**src/rtl/hazard_pkg.sv**
```systemverilog
// Shared types and default latencies for the ID-stage hazard scoreboard.
package hazard_pkg;

   typedef enum logic [1:0] {
      KIND_ALU  = 2'd0,
      KIND_LOAD = 2'd1,
      KIND_MUL  = 2'd2,
      KIND_RSVD = 2'd3
   } id_kind_e;

   localparam int DEF_LOAD_LAT = 1;
   localparam int DEF_MUL_LAT  = 4;

endpackage

```
**src/rtl/sb_entry.sv**
```systemverilog
// Loadable down-counter that stops at zero; one per tracked register and one for the multiplier.
module sb_entry #(
   parameter int CNT_W = 3
) (
   input  logic             clk,
   input  logic             rst,
   input  logic             load_en,
   input  logic [CNT_W-1:0] load_val,
   output logic [CNT_W-1:0] count
);

   logic [CNT_W-1:0] count_q, count_d;

   // A load wins over the decrement so a fresh producer sees its full latency.
   always_comb begin
      count_d = count_q;
      if (load_en)
         count_d = load_val;
      else if (count_q != '0)
         count_d = count_q - CNT_W'(1);
   end

   always_ff @(posedge clk) begin
      if (rst)
         count_q <= '0;
      else
         count_q <= count_d;
   end

   assign count = count_q;

endmodule

```
**src/rtl/hazard_scoreboard.sv**
```systemverilog
// ID-stage hazard detection: per-register result countdowns plus a busy counter
// for the single multiplier; stalls on RAW, WAW and structural conflicts.
module hazard_scoreboard
   import hazard_pkg::*;
#(
   parameter int REG_W    = 5,
   parameter int LOAD_LAT = DEF_LOAD_LAT,
   parameter int MUL_LAT  = DEF_MUL_LAT,
   parameter int CNT_W    = 3
) (
   input  logic             clk,
   input  logic             rst,
   input  logic             id_valid,
   input  logic [REG_W-1:0] id_rs,
   input  logic [REG_W-1:0] id_rt,
   input  logic             id_uses_rs,
   input  logic             id_uses_rt,
   input  logic [REG_W-1:0] id_rd,
   input  logic             id_writes,
   input  logic [1:0]       id_kind,
   input  logic             flush,
   output logic             hazard,
   output logic             pcwrite,
   output logic             IF_ID_write,
   output logic [15:0]      stall_count
);

   localparam int NREG = 2 ** REG_W;

   if (LOAD_LAT > (2 ** CNT_W) - 1 || MUL_LAT > (2 ** CNT_W) - 1) begin : g_bad_lat
      $error("hazard_scoreboard: LOAD_LAT/MUL_LAT do not fit in CNT_W bits");
   end

   id_kind_e         kind;
   logic [CNT_W-1:0] lat_val;
   logic [CNT_W-1:0] cnt [NREG];
   logic [CNT_W-1:0] mul_busy;
   logic             raw, waw, struct_haz, stall, issue;
   logic [15:0]      stall_count_q, stall_count_d;

   assign kind = id_kind_e'(id_kind);

   // Kind 3 is not a real opcode class and behaves like a forwarded ALU op.
   always_comb begin
      lat_val = '0;
      case (kind)
         KIND_LOAD: lat_val = CNT_W'(LOAD_LAT);
         KIND_MUL:  lat_val = CNT_W'(MUL_LAT);
         default:   lat_val = '0;
      endcase
   end

   always_comb begin
      raw = (id_uses_rs && id_rs != '0 && cnt[id_rs] != '0) ||
            (id_uses_rt && id_rt != '0 && cnt[id_rt] != '0);
      waw = id_writes && id_rd != '0 && (cnt[id_rd] > lat_val);
      struct_haz = (kind == KIND_MUL) && (mul_busy != '0);
      stall = id_valid && !flush && (raw || waw || struct_haz);
      issue = id_valid && !flush && !stall;
   end

   assign hazard      = !stall;
   assign pcwrite     = !stall;
   assign IF_ID_write = !stall;

   // r0 is hardwired zero, so it never gets a counter.
   assign cnt[0] = '0;

   for (genvar r = 1; r < NREG; r++) begin : g_reg
      logic load_en;
      assign load_en = issue && id_writes && (id_rd == REG_W'(r));
      sb_entry #(.CNT_W(CNT_W)) u_entry (
         .clk      (clk),
         .rst      (rst),
         .load_en  (load_en),
         .load_val (lat_val),
         .count    (cnt[r])
      );
   end

   sb_entry #(.CNT_W(CNT_W)) u_mul_busy (
      .clk      (clk),
      .rst      (rst),
      .load_en  (issue && kind == KIND_MUL),
      .load_val (CNT_W'(MUL_LAT)),
      .count    (mul_busy)
   );

   always_comb begin
      stall_count_d = stall_count_q;
      if (stall && stall_count_q != 16'hFFFF)
         stall_count_d = stall_count_q + 16'd1;
   end

   always_ff @(posedge clk) begin
      if (rst)
         stall_count_q <= '0;
      else
         stall_count_q <= stall_count_d;
   end

   assign stall_count = stall_count_q;

endmodule

```
**config.mk**
```make
export PLATFORM = asap7
export DESIGN_NAME = hazard_scoreboard
export DESIGN_NICKNAME = d
export VERILOG_FILES = /design/src/rtl/hazard_pkg.sv /design/src/rtl/sb_entry.sv /design/src/rtl/hazard_scoreboard.sv
export SDC_FILE = /design/constraint.sdc
export NUM_CORES = 1
export LEC_CHECK = 0
export ABC_AREA = 1
export ABC_CLOCK_PERIOD_IN_PS = 680
export BUFFER_PORTS_ARGS = -buffer_cell BUFx2_ASAP7_75t_R
export CORE_ASPECT_RATIO = 0.8
export CORE_MARGIN = 1.5
export CORE_UTILIZATION = 60
export CORNER = TC
export CTS_CLUSTER_SIZE = 8
export DETAILED_ROUTE_END_ITERATION = 10
export PLACE_DENSITY = 0.87
export SYNTH_ARGS = -nofsm -noshare
export SYNTH_HDL_FRONTEND = slang
export SYNTH_HIERARCHICAL = 1
export SYNTH_MINIMUM_KEEP_SIZE = 0
export SYNTH_SLANG_ARGS = --single-unit
```
**constraint.sdc**
```tcl
# times in ps, capacitances in fF
create_clock -name clk -period 680 [get_ports clk]
set_clock_uncertainty 15 [all_clocks]
set_input_delay 0 -clock clk [delete_from_list [all_inputs] [get_ports clk]]
set_output_delay 0 -clock clk [all_outputs]
set_load 5 [all_outputs]
```
**asap7_excerpts/config.mk**
```make
# Excerpt of asap7/config.mk
# The design's config.mk overrides what is set with ?=.
export DONT_USE_CELLS          = *x1p*_ASAP7* *xp*_ASAP7*
export DONT_USE_CELLS          += SDF* ICG*
export IO_PLACER_H             ?= M4
export IO_PLACER_V             ?= M5
export MIN_ROUTING_LAYER       ?= M2
export MIN_CLK_ROUTING_LAYER   ?= M4
export MAX_ROUTING_LAYER       ?= M7
```
**asap7_excerpts/tech.lef**
```lef
# Excerpt of asap7/lef/asap7_tech_1x_201209.lef
LAYER M2
  TYPE ROUTING ;
  DIRECTION HORIZONTAL ;
  WIDTH 0.018 ;
  PITCH 0.045 0.036 ;
END M2
LAYER M3
  TYPE ROUTING ;
  DIRECTION VERTICAL ;
  PITCH 0.036 ;
  WIDTH 0.018 ;
END M3
LAYER M4
  TYPE ROUTING ;
  DIRECTION HORIZONTAL ;
  PITCH 0.048 ;
  WIDTH 0.024 ;
END M4
LAYER M5
  TYPE ROUTING ;
  DIRECTION VERTICAL ;
  PITCH 0.048 ;
  WIDTH 0.024 ;
END M5
LAYER M6
  TYPE ROUTING ;
  DIRECTION HORIZONTAL ;
  PITCH 0.064 ;
  WIDTH 0.032 ;
END M6
LAYER M7
  TYPE ROUTING ;
  DIRECTION VERTICAL ;
  PITCH 0.064 ;
  WIDTH 0.032 ;
  TYPE ROUTING ;
  DIRECTION VERTICAL ;
END M7
# Excerpt of asap7/lef/asap7sc7p5t_28_R_1x_220121a.lef
SITE asap7sc7p5t
  CLASS CORE ;
  SIZE 0.054 BY 0.270 ;
END asap7sc7p5t
```
**asap7_excerpts/setRC.tcl**
```tcl
# Excerpt of asap7/setRC.tcl
# Resistance in kohm and capacitance in fF, per um of wire. Final timing uses extracted values instead.
set_layer_rc -layer M2 -resistance 4.62311E-02 -capacitance 1.84542E-01
set_layer_rc -layer M3 -resistance 3.63251E-02 -capacitance 1.53955E-01
set_layer_rc -layer M4 -resistance 2.03083E-02 -capacitance 1.89434E-01
set_layer_rc -layer M5 -resistance 1.93005E-02 -capacitance 1.71593E-01
set_layer_rc -layer M6 -resistance 1.18619E-02 -capacitance 1.76146E-01
set_layer_rc -layer M7 -resistance 1.25311E-02 -capacitance 1.47030E-01
set_wire_rc -signal -resistance 3.23151E-02 -capacitance 1.73323E-01
set_wire_rc -clock -resistance 5.13971E-02 -capacitance 1.44549E-01
```
**asap7_excerpts/cells.lib**
```liberty
/* Parts of the Liberty data used for synthesis and timing (excerpt, values as in the source). It
   holds, for a selection of cell families, the type with the most instances after synthesis of run
   1. It also covers part of the worst setup path after layout of run 1. Delay tables are given for
   some arcs of that path, cut to the rows and columns near its slews and loads. The other tables
   are samples, cut to their first index points. All files have the units and conditions of the
   first. Other cells, attributes and tables are omitted. */
/* asap7/lib/NLDM/asap7sc7p5t_AO_RVT_TT_nldm_211120.lib.gz */
library (asap7sc7p5t_AO_RVT_TT_nldm_211120) {
  delay_model : table_lookup;
  capacitive_load_unit (1,ff);
  leakage_power_unit : "1pW";
  time_unit : "1ps";
  voltage_unit : "1V";
  nom_temperature : 25;
  nom_voltage : 0.7;
  operating_conditions (PVT_0P7V_25C) {
    process : 1;
    temperature : 25;
    voltage : 0.7;
  }
  lu_table_template (delay_template_7x7_x1) {
    variable_1 : input_net_transition;
    variable_2 : total_output_net_capacitance;
  }
  cell (AOI21x1_ASAP7_75t_R) {
    area : 0.11664;
    leakage_power () {
      value : 126.959;
    }
    pin (Y) {
      direction : output;
      function : "(!A1 * !B) + (!A2 * !B)";
      max_capacitance : 23.04;
      timing () {
        related_pin : "A2";
        timing_sense : negative_unate;
        timing_type : combinational;
        cell_rise (delay_template_7x7_x1) {
          index_1 ("20, 40");
          index_2 ("0.36, 0.72, 1.44");
          values ( \
            "12.4691, 14.1163, 17.1697", \
            "15.6743, 17.6764, 21.3561" \
          );
        }
      }
    }
    pin (A1) {
      direction : input;
      capacitance : 1.11252;
    }
    pin (A2) {
      direction : input;
      capacitance : 0.963289;
    }
    pin (B) {
      direction : input;
      capacitance : 1.13437;
    }
  }
}
/* asap7/lib/NLDM/asap7sc7p5t_INVBUF_RVT_TT_nldm_220122.lib.gz */
library (asap7sc7p5t_INVBUF_RVT_TT_nldm_211120) {
  lu_table_template (delay_template_7x7_x1) {
    variable_1 : input_net_transition;
    variable_2 : total_output_net_capacitance;
  }
  cell (BUFx3_ASAP7_75t_R) {
    area : 0.08748;
    pin (Y) {
      direction : output;
      function : "A";
      max_capacitance : 92.16;
      timing () {
        related_pin : "A";
        timing_sense : positive_unate;
        timing_type : combinational;
        cell_rise (delay_template_7x7_x1) {
          index_1 ("80, 160");
          index_2 ("5.76, 11.52, 23.04");
          values ( \
            "39.5581, 47.4627, 62.842", \
            "49.3642, 57.2867, 72.6131" \
          );
        }
      }
    }
    pin (A) {
      direction : input;
      capacitance : 0.62959;
    }
  }
  cell (INVx1_ASAP7_75t_R) {
    area : 0.04374;
    leakage_power () {
      value : 51.1588;
    }
    pin (Y) {
      direction : output;
      function : "!A";
      max_capacitance : 46.08;
    }
    pin (A) {
      direction : input;
      capacitance : 0.619928;
    }
  }
}
/* asap7/lib/NLDM/asap7sc7p5t_OA_RVT_TT_nldm_211120.lib.gz */
library (asap7sc7p5t_OA_RVT_TT_nldm_211120) {
  cell (OAI21x1_ASAP7_75t_R) {
    area : 0.11664;
    leakage_power () {
      value : 140.085;
    }
    pin (Y) {
      direction : output;
      function : "(!A1 * !A2) + (!B)";
      max_capacitance : 46.08;
    }
    pin (A1) {
      direction : input;
      capacitance : 1.1124;
    }
    pin (A2) {
      direction : input;
      capacitance : 0.952497;
    }
    pin (B) {
      direction : input;
      capacitance : 1.25069;
    }
  }
}
/* asap7/lib/NLDM/asap7sc7p5t_SEQ_RVT_TT_nldm_220123.lib */
library (asap7sc7p5t_SEQ_RVT_TT_nldm_220123) {
  lu_table_template (delay_template_7x7) {
    variable_1 : input_net_transition;
    variable_2 : total_output_net_capacitance;
  }
  cell (DFFHQNx1_ASAP7_75t_R) {
    area : 0.2916;
    pin (QN) {
      direction : output;
      function : "IQN";
      max_capacitance : 46.08;
      timing () {
        related_pin : "CLK";
        timing_sense : non_unate;
        timing_type : rising_edge;
        cell_rise (delay_template_7x7) {
          index_1 ("20, 40");
          index_2 ("5.76, 11.52");
          values ( \
            "77.9935, 101.628", \
            "83.3979, 107.046" \
          );
        }
      }
    }
    pin (CLK) {
      direction : input;
      capacitance : 0.474736;
    }
    pin (D) {
      direction : input;
      capacitance : 0.558822;
    }
    ff (IQN,IQNN) {
      clocked_on : "CLK";
      next_state : "!D";
    }
  }
}
/* asap7/lib/NLDM/asap7sc7p5t_SIMPLE_RVT_TT_nldm_211120.lib.gz */
library (asap7sc7p5t_SIMPLE_RVT_TT_nldm_211120) {
  lu_table_template (delay_template_7x7_x1) {
    variable_1 : input_net_transition;
    variable_2 : total_output_net_capacitance;
  }
  power_lut_template (power_template_7x7_x1) {
    variable_1 : input_transition_time;
    variable_2 : total_output_net_capacitance;
  }
  cell (NAND2x1_ASAP7_75t_R) {
    area : 0.08748;
    leakage_power () {
      value : 91.2355;
    }
    pin (Y) {
      direction : output;
      function : "(!A) + (!B)";
      max_capacitance : 46.08;
      internal_power () {
        related_pin : "B";
        rise_power (power_template_7x7_x1) {
          index_1 ("5, 10, 20");
          index_2 ("0.72, 1.44");
          values ( \
            "0.193895, 0.201608", \
            "0.186267, 0.19231", \
            "0.178721, 0.183319" \
          );
        }
      }
    }
    pin (A) {
      direction : input;
      capacitance : 0.990183;
    }
    pin (B) {
      direction : input;
      capacitance : 0.990331;
    }
  }
  cell (NOR2x1_ASAP7_75t_R) {
    area : 0.08748;
    leakage_power () {
      value : 82.0628;
    }
    pin (Y) {
      direction : output;
      function : "(!A * !B)";
      max_capacitance : 46.08;
    }
    pin (A) {
      direction : input;
      capacitance : 1.00136;
    }
    pin (B) {
      direction : input;
      capacitance : 1.01718;
    }
  }
  cell (NOR3x2_ASAP7_75t_R) {
    area : 0.2916;
    pin (Y) {
      direction : output;
      function : "(!A * !B * !C)";
      max_capacitance : 92.16;
      timing () {
        related_pin : "A";
        timing_sense : negative_unate;
        timing_type : combinational;
        cell_fall (delay_template_7x7_x1) {
          index_1 ("40, 80");
          index_2 ("5.76, 11.52, 23.04");
          values ( \
            "27.9257, 37.9333, 56.8102", \
            "36.9405, 50.3461, 71.2372" \
          );
        }
      }
    }
    pin (A) {
      direction : input;
      capacitance : 2.66285;
    }
    pin (B) {
      direction : input;
      capacitance : 2.60414;
    }
    pin (C) {
      direction : input;
      capacitance : 2.40228;
    }
  }
}
```
======== Yosys cells after proc, flatten, opt, wreduce, memory -nomap -nowiden ========
Index checks and enable logic that the tools add are counted.
word-level totals
  input bits .............................. 24
  output and inout port bits .............. 19
  word-level logic and storage cells ...... 301
  flip-flop bits (word level) ............. 112
cells by class
  bitwise logic cells ..................... 3
  add/sub/neg operators ................... 33
  reductions and logical operators ........ 119
  magnitude comparators ................... 4
  multiplexer cells ....................... 74
  equal/unequal tests ..................... 34
operators with widths
  operator                                                   count
  2-to-1 mux 3 bit                                           70
  nonzero test 3 bit                                         34
  subtractor 3 x 1 -> 3 bit (second input constant)          32
  == test 5 bit (second input constant)                      16
  nonzero test 2 bit                                         32
  binary-select mux 3 bit (select 5 bit)                     3
  logical AND 1 bit                                          44
  == test 5 x 4 -> 1 bit (second input constant)             8
  == test 5 x 3 -> 1 bit (second input constant)             4
  greater-or-equal comparator 6 bit (second input constant)  3
  NOT 5 -> 6 bit                                             3
  adder 16 x 1 -> 16 bit (second input constant)             1
  inequality test 16 bit (second input constant)             1
  nonzero test 5 bit                                         3
  == test 5 x 2 -> 1 bit (second input constant)             2
  case mux 3 bit (2 select lines)                            1
  == test 5 x 1 -> 1 bit (second input constant)             1
  greater-than comparator 3 bit                              1
  logical OR 1 bit                                           3
  == test 2 x 1 -> 1 bit (second input constant)             1
  == test 2 bit (second input constant)                      1
  zero test 1 bit                                            2
  OR reduction 2 bit                                         1

======== Longest topological paths before layout ========
Gate-level depths: netlist of run 1.
  depth after elaboration ................. 15
  depth in mapped cells ................... 20
  depth with buffers taken out ............ 18

======== Hierarchy ========
Netlist of run 1, hierarchy kept.
by module, submodules not included
  module             cells each  sequential area each (µm²)  instances  area each (µm²)
  hazard_scoreboard  749         4.666                       1          82.085
  sb_entry           22          0.875                       32         2.508

======== Worst setup path after synthesis of run 1 ========
OpenSTA, ideal clock, no wires.
  path type ............................... input to register
  start ................................... input id_kind[0]
  end ..................................... register g_reg[20].u_entry.count_q[1]
  stages .................................. 15
  slack ................................... 228.0 ps
  data required time ...................... 644.1 ps
  data arrival time ....................... 416.1 ps
  setup time .............................. 20.9 ps
  buffers on the path ..................... 1
  cell sequence ........................... INVx1 > NOR2x1 > INVx1 > OAI21x1 > NAND2x1 > OAI21x1 > AOI21x1 > NOR2x2 > NAND3x2 > BUFx12f > NOR3x1 > INVx3 > NAND2x1 > OAI21x1 > AOI21x1
between the ends
  longest elaborated chain between the ends .. 12
  elaborated cells between the ends (all ways) .. 15
  classes of those cells .................. 1 x order compare; 2 x eq/ne; 2 x mux; 10 x reduce/logical
RTL lines
  item                                                            RTL line                 source
  start, declared                                                 hazard_scoreboard.sv:20  input logic [1:0] id_kind,
  == test 2 bit / == test 2 x 1 -> 1 bit (equally long branches)  hazard_scoreboard.sv:46  case (kind)
  case mux 3 bit (2 select lines) *                               hazard_scoreboard.sv:46
  net lat_val[0]                                                  hazard_scoreboard.sv:35  logic [CNT_W-1:0] lat_val;
  greater-than comparator 3 bit *                                 hazard_scoreboard.sv:56  waw = id_writes && id_rd != '0 && (cnt[id_rd] > lat_val);
  logical AND 1 bit *                                             hazard_scoreboard.sv:56
  logical OR 1 bit * (2 in series)                                hazard_scoreboard.sv:58  stall = id_valid && !flush && (raw || waw || struct_haz);
  logical AND 1 bit *                                             hazard_scoreboard.sv:58
  zero test 1 bit *                                               hazard_scoreboard.sv:59  issue = id_valid && !flush && !stall;
  logical AND 1 bit *                                             hazard_scoreboard.sv:59
  logical AND 1 bit * (2 in series)                               hazard_scoreboard.sv:71  assign load_en = issue && id_writes && (id_rd == REG_W'(r));
  net g_reg[20].load_en                                           hazard_scoreboard.sv:70  logic load_en;
  2-to-1 mux 3 bit / nonzero test 2 bit (equally long branches)   --
  end signal, assigned                                            sb_entry.sv:27           count_q <= count_d;
  end, declared                                                   sb_entry.sv:12           logic [CNT_W-1:0] count_q, count_d;
Mark *: on every way through the listed nets, which the timed path passes. The rest lies on a longest branch.
A chain may end at the register's enable or synchronous reset.

======== Final worst setup path of run 1 ========
  start ................................... register stall_count_q[0], in the netlist stall_count[0]
  end ..................................... register stall_count_q[1], in the netlist stall_count[1]
between the ends
  longest elaborated chain between the ends .. 2
  elaborated cells between the ends (all ways) .. 3
  classes of those cells .................. 1 x add/sub; 1 x eq/ne; 1 x reduce/logical
RTL lines
  item                                                                            RTL line                 source
  start, declared                                                                 hazard_scoreboard.sv:39  logic [15:0] stall_count_q, stall_count_d;
  start signal, assigned                                                          hazard_scoreboard.sv:99  stall_count_q <= stall_count_d;
  parallel branches: the longest is 2 deep, another holds adder 16 x 1 -> 16 bit  --
Several ways; the timed one is not identified.

======== Use of the excerpt's cells after synthesis of run 1 ========
cells by type
  library cell      count  total area (µm²)
  NAND2x1           295    25.807
  INVx1             254    11.110
  NOR2x1            155    13.559
  AOI21x1           146    17.029
  OAI21x1           138    16.096
  DFFHQNx1          112    32.659
  NOR3x2            17     4.957
  BUFx3             6      0.525
  other types (30)  330    40.591
  total             1453   162.334

======== Slew, load and delay along the final worst setup path of run 1 ========
With extracted wires. A load is pins plus wire; the timer also models wire resistance, so a delay can differ from the table's value at that load.
launch
  path type ............................... register to register
  clock arrival at the launching flip-flop .. 70.5 ps
arcs
  library cell  timing arc  transitions   wire delay to the input (ps)  input slew (ps)  output load (fF)  cell delay (ps)
  DFFHQNx1      CLK -> QN   rise -> rise  0.0                           32.4             5.93              81.7
  NOR3x1        A -> Y      rise -> fall  0.9                           64.0             2.03              28.4
  NAND3x1       A -> Y      fall -> rise  0.1                           29.7             3.59              30.2
  NOR3x1        A -> Y      rise -> fall  0.4                           45.3             3.59              31.2
  NAND3x1       A -> Y      fall -> rise  0.2                           37.0             3.68              33.3
  NOR3x2        A -> Y      rise -> fall  0.3                           49.1             6.69              31.5
  NAND2x1       B -> Y      fall -> rise  0.7                           39.9             1.64              23.5
  NOR2x1        B -> Y      rise -> fall  0.2                           25.7             16.32             62.9
  INVx1         A -> Y      fall -> rise  3.8                           126.1            10.55             89.0
  BUFx3         A -> Y      rise -> rise  1.0                           121.5            8.30              47.9
  NAND3x1       B -> Y      rise -> fall  0.2                           31.3             1.03              14.3
  AOI21x1       A2 -> Y     fall -> rise  0.1                           26.5             0.66              15.0
at the end point
  data arrival time ....................... 567.1 ps
  data required time ...................... 720.8 ps
  slack ................................... 153.7 ps

==> results of run 1 <==
-- state kept, by name, indices dropped and copies added (netlist names) --
name and flops:
stall_count 16, u_mul_busy/count 3, g.u_entry/count 93
-- cell type report --
cell class	count	share of cell area, %
Timing Repair Buffer	59	2.79
Clock inverter	1	0.0432
Tap cell	108	1.87
Clock buffer	15	1.47
Tie cell	34	0.881
Inverter	299	8.55
Multi-Input combinational cell	998	65.1
Sequential cell	112	19.3
-- cells by family after synthesis --
group,synth area share (%)
other,0.0539
and+or+nand+nor,39.8
AOI/OAI and AO/OA,27.0
buffers and inverters,12.2
DFF,20.1
xor gates and xnor gates,0.889
-- worst min-delay path, stage by stage --
cell and delay, ps:
BUFx2 13, BUFx2 15, BUFx2 16, BUFx3 35, AOI21x1 17
-- worst min-delay path by stage --
stage / depth (start not counted) / slack [ps] / to
floorplan: 1 / -20 / g_reg[10].u_entry/count[2]
global placement: 1 / 44 / stall_count[15]
detailed placement: 1 / 44 / stall_count[15]
CTS: 5 / 0.8 / stall_count[6]
global route: 5 / 2 / stall_count[6]
finish: 5 / 5 / stall_count[6]
-- metal layers --
| layer | share of wire, % | global-route usage (%) | up-vias |
|---|---|---|---|
| M4 | 14 | 3.15 | 68 |
| M3 | 47 | 21.1 | 761 |
| M1 | - | - | 4633 |
| M5 | 1.8 | 1.62 | 0 |
| M6 | 0 | 0 | 0 |
| M2 | 37 | 26.5 | 6313 |
| M7 | 0 | 0 | - |
-- Yosys cell counts, types with 7 or more instances --
cell	count	share of area, %
AOI21x1	146	10
NOR3x1	34	3.4
OAI22x1	9	0.81
XOR2x2	9	0.89
INVx2	7	0.25
NOR2x2	7	0.63
AND2x2	13	0.70
INVx1	254	6.8
OAI21x1	138	9.9
NOR2x1	155	8.4
AND3x1	17	0.92
NAND3x1	56	5.5
AOI22x1	19	1.7
AO21x1	15	0.81
INVx3	34	1.5
NOR3x2	17	3.1
DFFHQNx1	112	20
OR3x1	8	0.43
BUFx2	12	0.54
NAND2x1	295	16
OA21x2	43	2.7
BUFx6f	13	1.2
-- power groups by stage --
stage               logic, W  clock network, W  registers (W)
floorplan           0.000175                 0       0.000239
global placement    0.000191                 0       0.000240
detailed placement  0.000194                 0       0.000240
CTS                 0.000195          0.000141       0.000231
global route        0.000205          0.000145       0.000232
finish              0.000196          0.000139       0.000231
-- through the flow --
step / setup slack, ps / utilization, % / area, sq um
after floorplan: 228 / - / 164
after global placement: 154 / 61.9 / 166
after detailed placement: 149 / 62.0 / 166
after CTS: 157 / 63.1 / 169
after global routing: 133 / 63.1 / 169
final: 154 / 63.1 / 169
==> run metrics, run 1 <==
outcome completed; Final Hold Viols 0; placed cells 1604; internal cell power 0.000353 W; Post-CTS Setup Bufs 0; FF+latch count, synth 112; Levels on crit path 11; global-route wire length before repair 5320 um; RR Endpoint stall_count[1]; CTS root buf BUFx4; Crit Path Class register to register; sw frac 37.7%; Leakage 145 nW; multi-input logic area 110 sq um; clock power share 24.6%; input/output buffers 42; length of routed M4 wiring 474 um; CTS-repair resized insts 0; Tcrit/Tclk final 77.4%; cell count after synthesis 1453; leading cell types in the layout, fill and taps excluded NAND2x1 (295), INVx1 (254), NOR2x1 (155); Comb pwr share 34.6%; hpwl dp 2650 um; CTS tree built; Reg power frac 40.8%; clk slew on worst S/H paths 32 ps; number of core rows 54; # clock sinks 112; async set-or-reset flop fraction in the synthesized netlist 0%; Cell Pwr Density 3360 nW/um^2; HP Start rst; M3 wire length 1570 um; vias post-DR 11775; hold crit path type input pin to register; overflow left after global routing 0; CP Buf/Inv Count 2; final hold slack 4.55 ps; Post-Syn Area 162 sq um; Seq/Total Area, Yosys 20.1%; maximum vdd drop 0.00148 V; filler instances 1332; Sw Pwr 0.000214 W; Routability Congestion 0.610; Worst Tran Pin Value 203 ps; CTS H-tree depth 3; slew margin rel. 36.7%; path depth of the worst reg2reg path 11; final wirelength 3330 um; Setup crit start kind register; maximum clock frequency 1.90 GHz; crit-path max FO 13; endpoints failing setup 0; Layout Nets 1537; mean number of vias per cell 7.24; CP cell instances NOR3x1, NAND3x1, NOR3x1, NAND3x1, NOR3x2, NAND2x1, NOR2x1, INVx1, BUFx3, NAND3x1, AOI21x1; crit end category register; initial core utilization 60.6%; share of layout cells above drive strength 1 14.5%; Routed Antenna Nets 0; slowest CP cell INVx1; minimum clock period 526 ps; max incr delay on CP 89 ps; largest net degree at the start of global routing 35; Total GRT Usage 10.8%; Sequential cell area 32.7 sq um; vias in the first global route 10648; top_reg_cell synth DFFHQNx1; cell family with most CP delay simple AND/OR/NAND/NOR gates; Pins Over Slew Limit 0; DRC Markers 0; TritonCTS buffer count 9; Netlist cell types 38; Die Width 21.4 um; wire per inst 2.05 um; TNS Setup 0 ps; Worst EP required 721 ps; area delta synth->final 4.01%; Core ar. 268 sq um; most common cell after layout, fill and taps aside NAND2x1; most used cell, CP NAND3x1; RSZ-0062 raised after global routing no; syn_area_per_cell 0.112 sq um; CTS max path bufs 2; Reg-to-Reg Start stall_count[0]; Synth Warn # 64; worst skew pair latency 71 ps; CP Launch Point stall_count[0]; total power 0.000567 W; hold buffer count at CTS 6; antenna cells 0; Max Cap Viol 0; Setup crit end stall_count[1]; Layout Cells excl Fill 1626; initial DRC count 238; Die ar. 379 sq um; Worst Path Arrival 567 ps; FF-to-FF setup slack 154 ps; M2 WL 1230 um; drt pass-1 iters 4; I/O Pins 43; chip height 17.7 um
Power figures use the tool's default switching activity.
==> run 2: changes to the inputs <==
ABC_AREA = 0   (was 1)
ABC_CLOCK_PERIOD_IN_PS = 535   (was 680)
clock period = 535 ps   (was 680 ps; I/O delays follow)
==> run 2 against run 1 <==
Effect of this change: via count fell by 9.8%; register-to-register slack got worse by 140 ps; maximum frequency rose by 1.2%; sequential cell count did not move; non-clock buffer count rose by 43; area after synthesis fell by 20%; sequential power rose by 7%.
==> run metrics, run 2 <==
I/O Pins 43 (unchanged); share of layout cells above drive strength 1 29.9% (+15 points); maximum clock frequency 1.92 GHz (+1.2%); global-route wire length before repair 4610 um (-13%); setup slack at placement 11.2 ps (-138 ps); area delta synth->final 5.51%; input/output buffers 42 (unchanged); Netlist cell types 33 (-13%); path depth of the worst reg2reg path 15 (+4); maximum vdd drop 0.00212 V (+43%); outcome completed; FF+latch count, synth 112 (unchanged); TritonCTS buffer count 9 (unchanged); Setup crit end g_reg[7].u_entry/count[2]; RR Endpoint g_reg[7].u_entry/count[2]; M2 WL 1070 um (-13%); Routability Congestion 0.639 (+4.7%); Crit Path Class register to register; Cell Pwr Density 3390 nW/um^2 (+1.0%); worst skew pair latency 72 ps (about the same); Pins Over Slew Limit 0 (unchanged); CTS root buf BUFx4; async set-or-reset flop fraction in the synthesized netlist 0% (unchanged); Worst Slack Setup Final 14.9 ps (-139 ps); Worst Tran Pin Value 164 ps (-38.8 ps); Seq/Total Area, Yosys 25.3% (+5.1 points); # clock sinks 112 (unchanged); Worst EP required 588 ps (-133 ps); vias post-DR 10620 (-9.8%); syn_area_per_cell 0.110 sq um (-1.4%); antenna cells 0 (unchanged); number of flip-flops in the largest register 93 (unchanged); hold crit path type input pin to register; Max Cap Viol 0 (unchanged); number of core rows 48 (-11%); crit end category register; wire per inst 2.16 um (+5.6%); largest net degree at the start of global routing 33 (-5.7%); Total GRT Usage 11.0% (+0.20 points); chip height 16.1 um (-8.9%); clk slew on worst S/H paths 36 ps (+4 ps); overflow left after global routing 0 (unchanged); RSZ-0062 raised after global routing yes; hpwl dp 2100 um (-21%); Worst Path Arrival 573 ps (+6 ps); drt pass-1 iters 4 (unchanged); vias in the first global route 9433 (-11%); Leakage 130 nW (-11%); top_reg_cell synth DFFHQNx1; Layout Nets 1270 (-17%); WHS Path Cells 5 (unchanged); Layout Cells excl Fill 1347 (-17%); most frequent cell after synthesis INVx1; Post-Syn Area 129 sq um (-20%); FF-to-FF setup slack 15 ps (-139 ps); Reg-to-Reg Start g_reg[14].u_entry/count[2]; Synth Warn # 64 (unchanged); length of routed M4 wiring 463 um (-2.3%); initial core utilization 61.0% (+0.32 points); Die ar. 313 sq um (-17%); initial DRC count 326 (+37%); total power 0.000463 W (-18%); CTS tree built; Final Hold Viols 0 (unchanged); TNS Setup 0 ps (unchanged); CTS max path bufs 2 (unchanged); leading cell types in the layout, fill and taps excluded INVx1 (194), DFFHQNx1 (112), NAND2x1 (104); Commonest cells post-synth INVx1 (196), DFFHQNx1 (112), NAND2x1 (104), OR3x1 (85), OA211x2 (81); crit-path max FO 19 (+6); final wirelength 2910 um (-13%); CP Launch Point g_reg[14].u_entry/count[2]; endpoints failing setup 0 (unchanged); most common cell after layout, fill and taps aside INVx1; Synth area leaders DFFHQNx1 (25%), OA211x2 (7.3%), NAND2x1 (7.0%); Die Width 19.4 um (-9.3%); Setup crit start kind register; M3 wire length 1320 um (-16%); post-synth top area cell DFFHQNx1; share of the synthesized area in the top cell type 25.3% (+5.1 points); slew margin rel. 48.8% (+12 points); Tcrit/Tclk final 97.2% (+20 points); cell count after synthesis 1174 (-19%); mean number of vias per cell 7.88 (+8.9%); CTS H-tree depth 3 (unchanged); placed cells 1319 (-18%); Core ar. 212 sq um (-21%); Routed Antenna Nets 0 (unchanged); final hold slack 5.50 ps (+0.954 ps); minimum clock period 520 ps (-6.23 ps); DRC Markers 0 (unchanged)
==> run 2: cells by family (layout without fill, tap and decap cells) <==
family / count (synthesis) / in the layout / share of synthesized area [%]
and+or+nand+nor: 479 / 479 / 33.2
AOI/OAI and AO/OA: 280 / 280 / 27.4
other: 2 / 34 / 0.0677
buffers and inverters: 301 / 346 / 14.1
DFF: 112 / 112 / 25.3
==> run 2: cell type report <==
type                       count  area [sq um]
inverter                     228          10.5
timing repair buffer         102          8.53
clock buffer                   9         0.919
tap                           96          2.80
fill                        1119          75.6
clock inverter                 7          1.18
sequential                   112          32.7
multi-input combinational    759          78.4
tie                           34          1.49
==> run 2: how the worst min path moves through the flow <==
stage              start                          to  slack, ps
6_report       id_writes  g_reg[10].u_entry/count[2]          6
5_1_grt        id_writes  g_reg[10].u_entry/count[2]          2
4_1_cts        id_writes  g_reg[26].u_entry/count[0]          3
3_5_place_dp    id_valid             stall_count[15]         41
3_3_place_gp    id_valid             stall_count[15]         42
2_1_floorplan        rst  g_reg[10].u_entry/count[0]        -20
==> run 2: what timing repair did <==
item	CTS	global route
setup buffers	0	1
hold buffers	11	0
gates resized for setup	0	6
hold endpoints to repair	46	0
setup endpoints to repair	0	32
==> run 2: stage by stage <==
stage          util (%)  cell area [sq um]
2_1_floorplan         -                131
5_1_grt            64.3                136
6_report           64.3                136
3_5_place_dp       62.9                133
3_3_place_gp       62.9                133
4_1_cts            64.2                136
==> run 2: layer usage <==
metal  track usage [%]  part of all wire, %  up-vias
M5                1.87                  2.0        2
M6                   0                    0        0
M4                4.23                   16       76
M1                   -                    -     4074
M3                20.8                   45      932
M7                   0                    0        -
M2                26.5                   37     5536
==> run 2: critical path: stages (launching register included) <==
cell and delay [ps]:
DFFHQNx1 72, INVx2 17, OR3x1 29, OA211x2 35
OR4x1 39, OA221x2 33, OR3x1 28, OA211x2 38
AOI221x1 19, AND3x2 34, BUFx6f 23, AND5x1 51
BUFx3 28, NOR2x1 14, AOI22x1 18, NOR2x1 15
==> run 2: power by group <==
| part | total, W | switching, W | internal [W] |
|---|---|---|---|
| clock network | 0.000135 | 0.0000952 | 0.0000398 |
| registers | 0.000247 | 0.000000662 | 0.000246 |
| logic | 0.0000807 | 0.0000502 | 0.0000304 |
| total | 0.000463 | 0.000146 | 0.000317 |
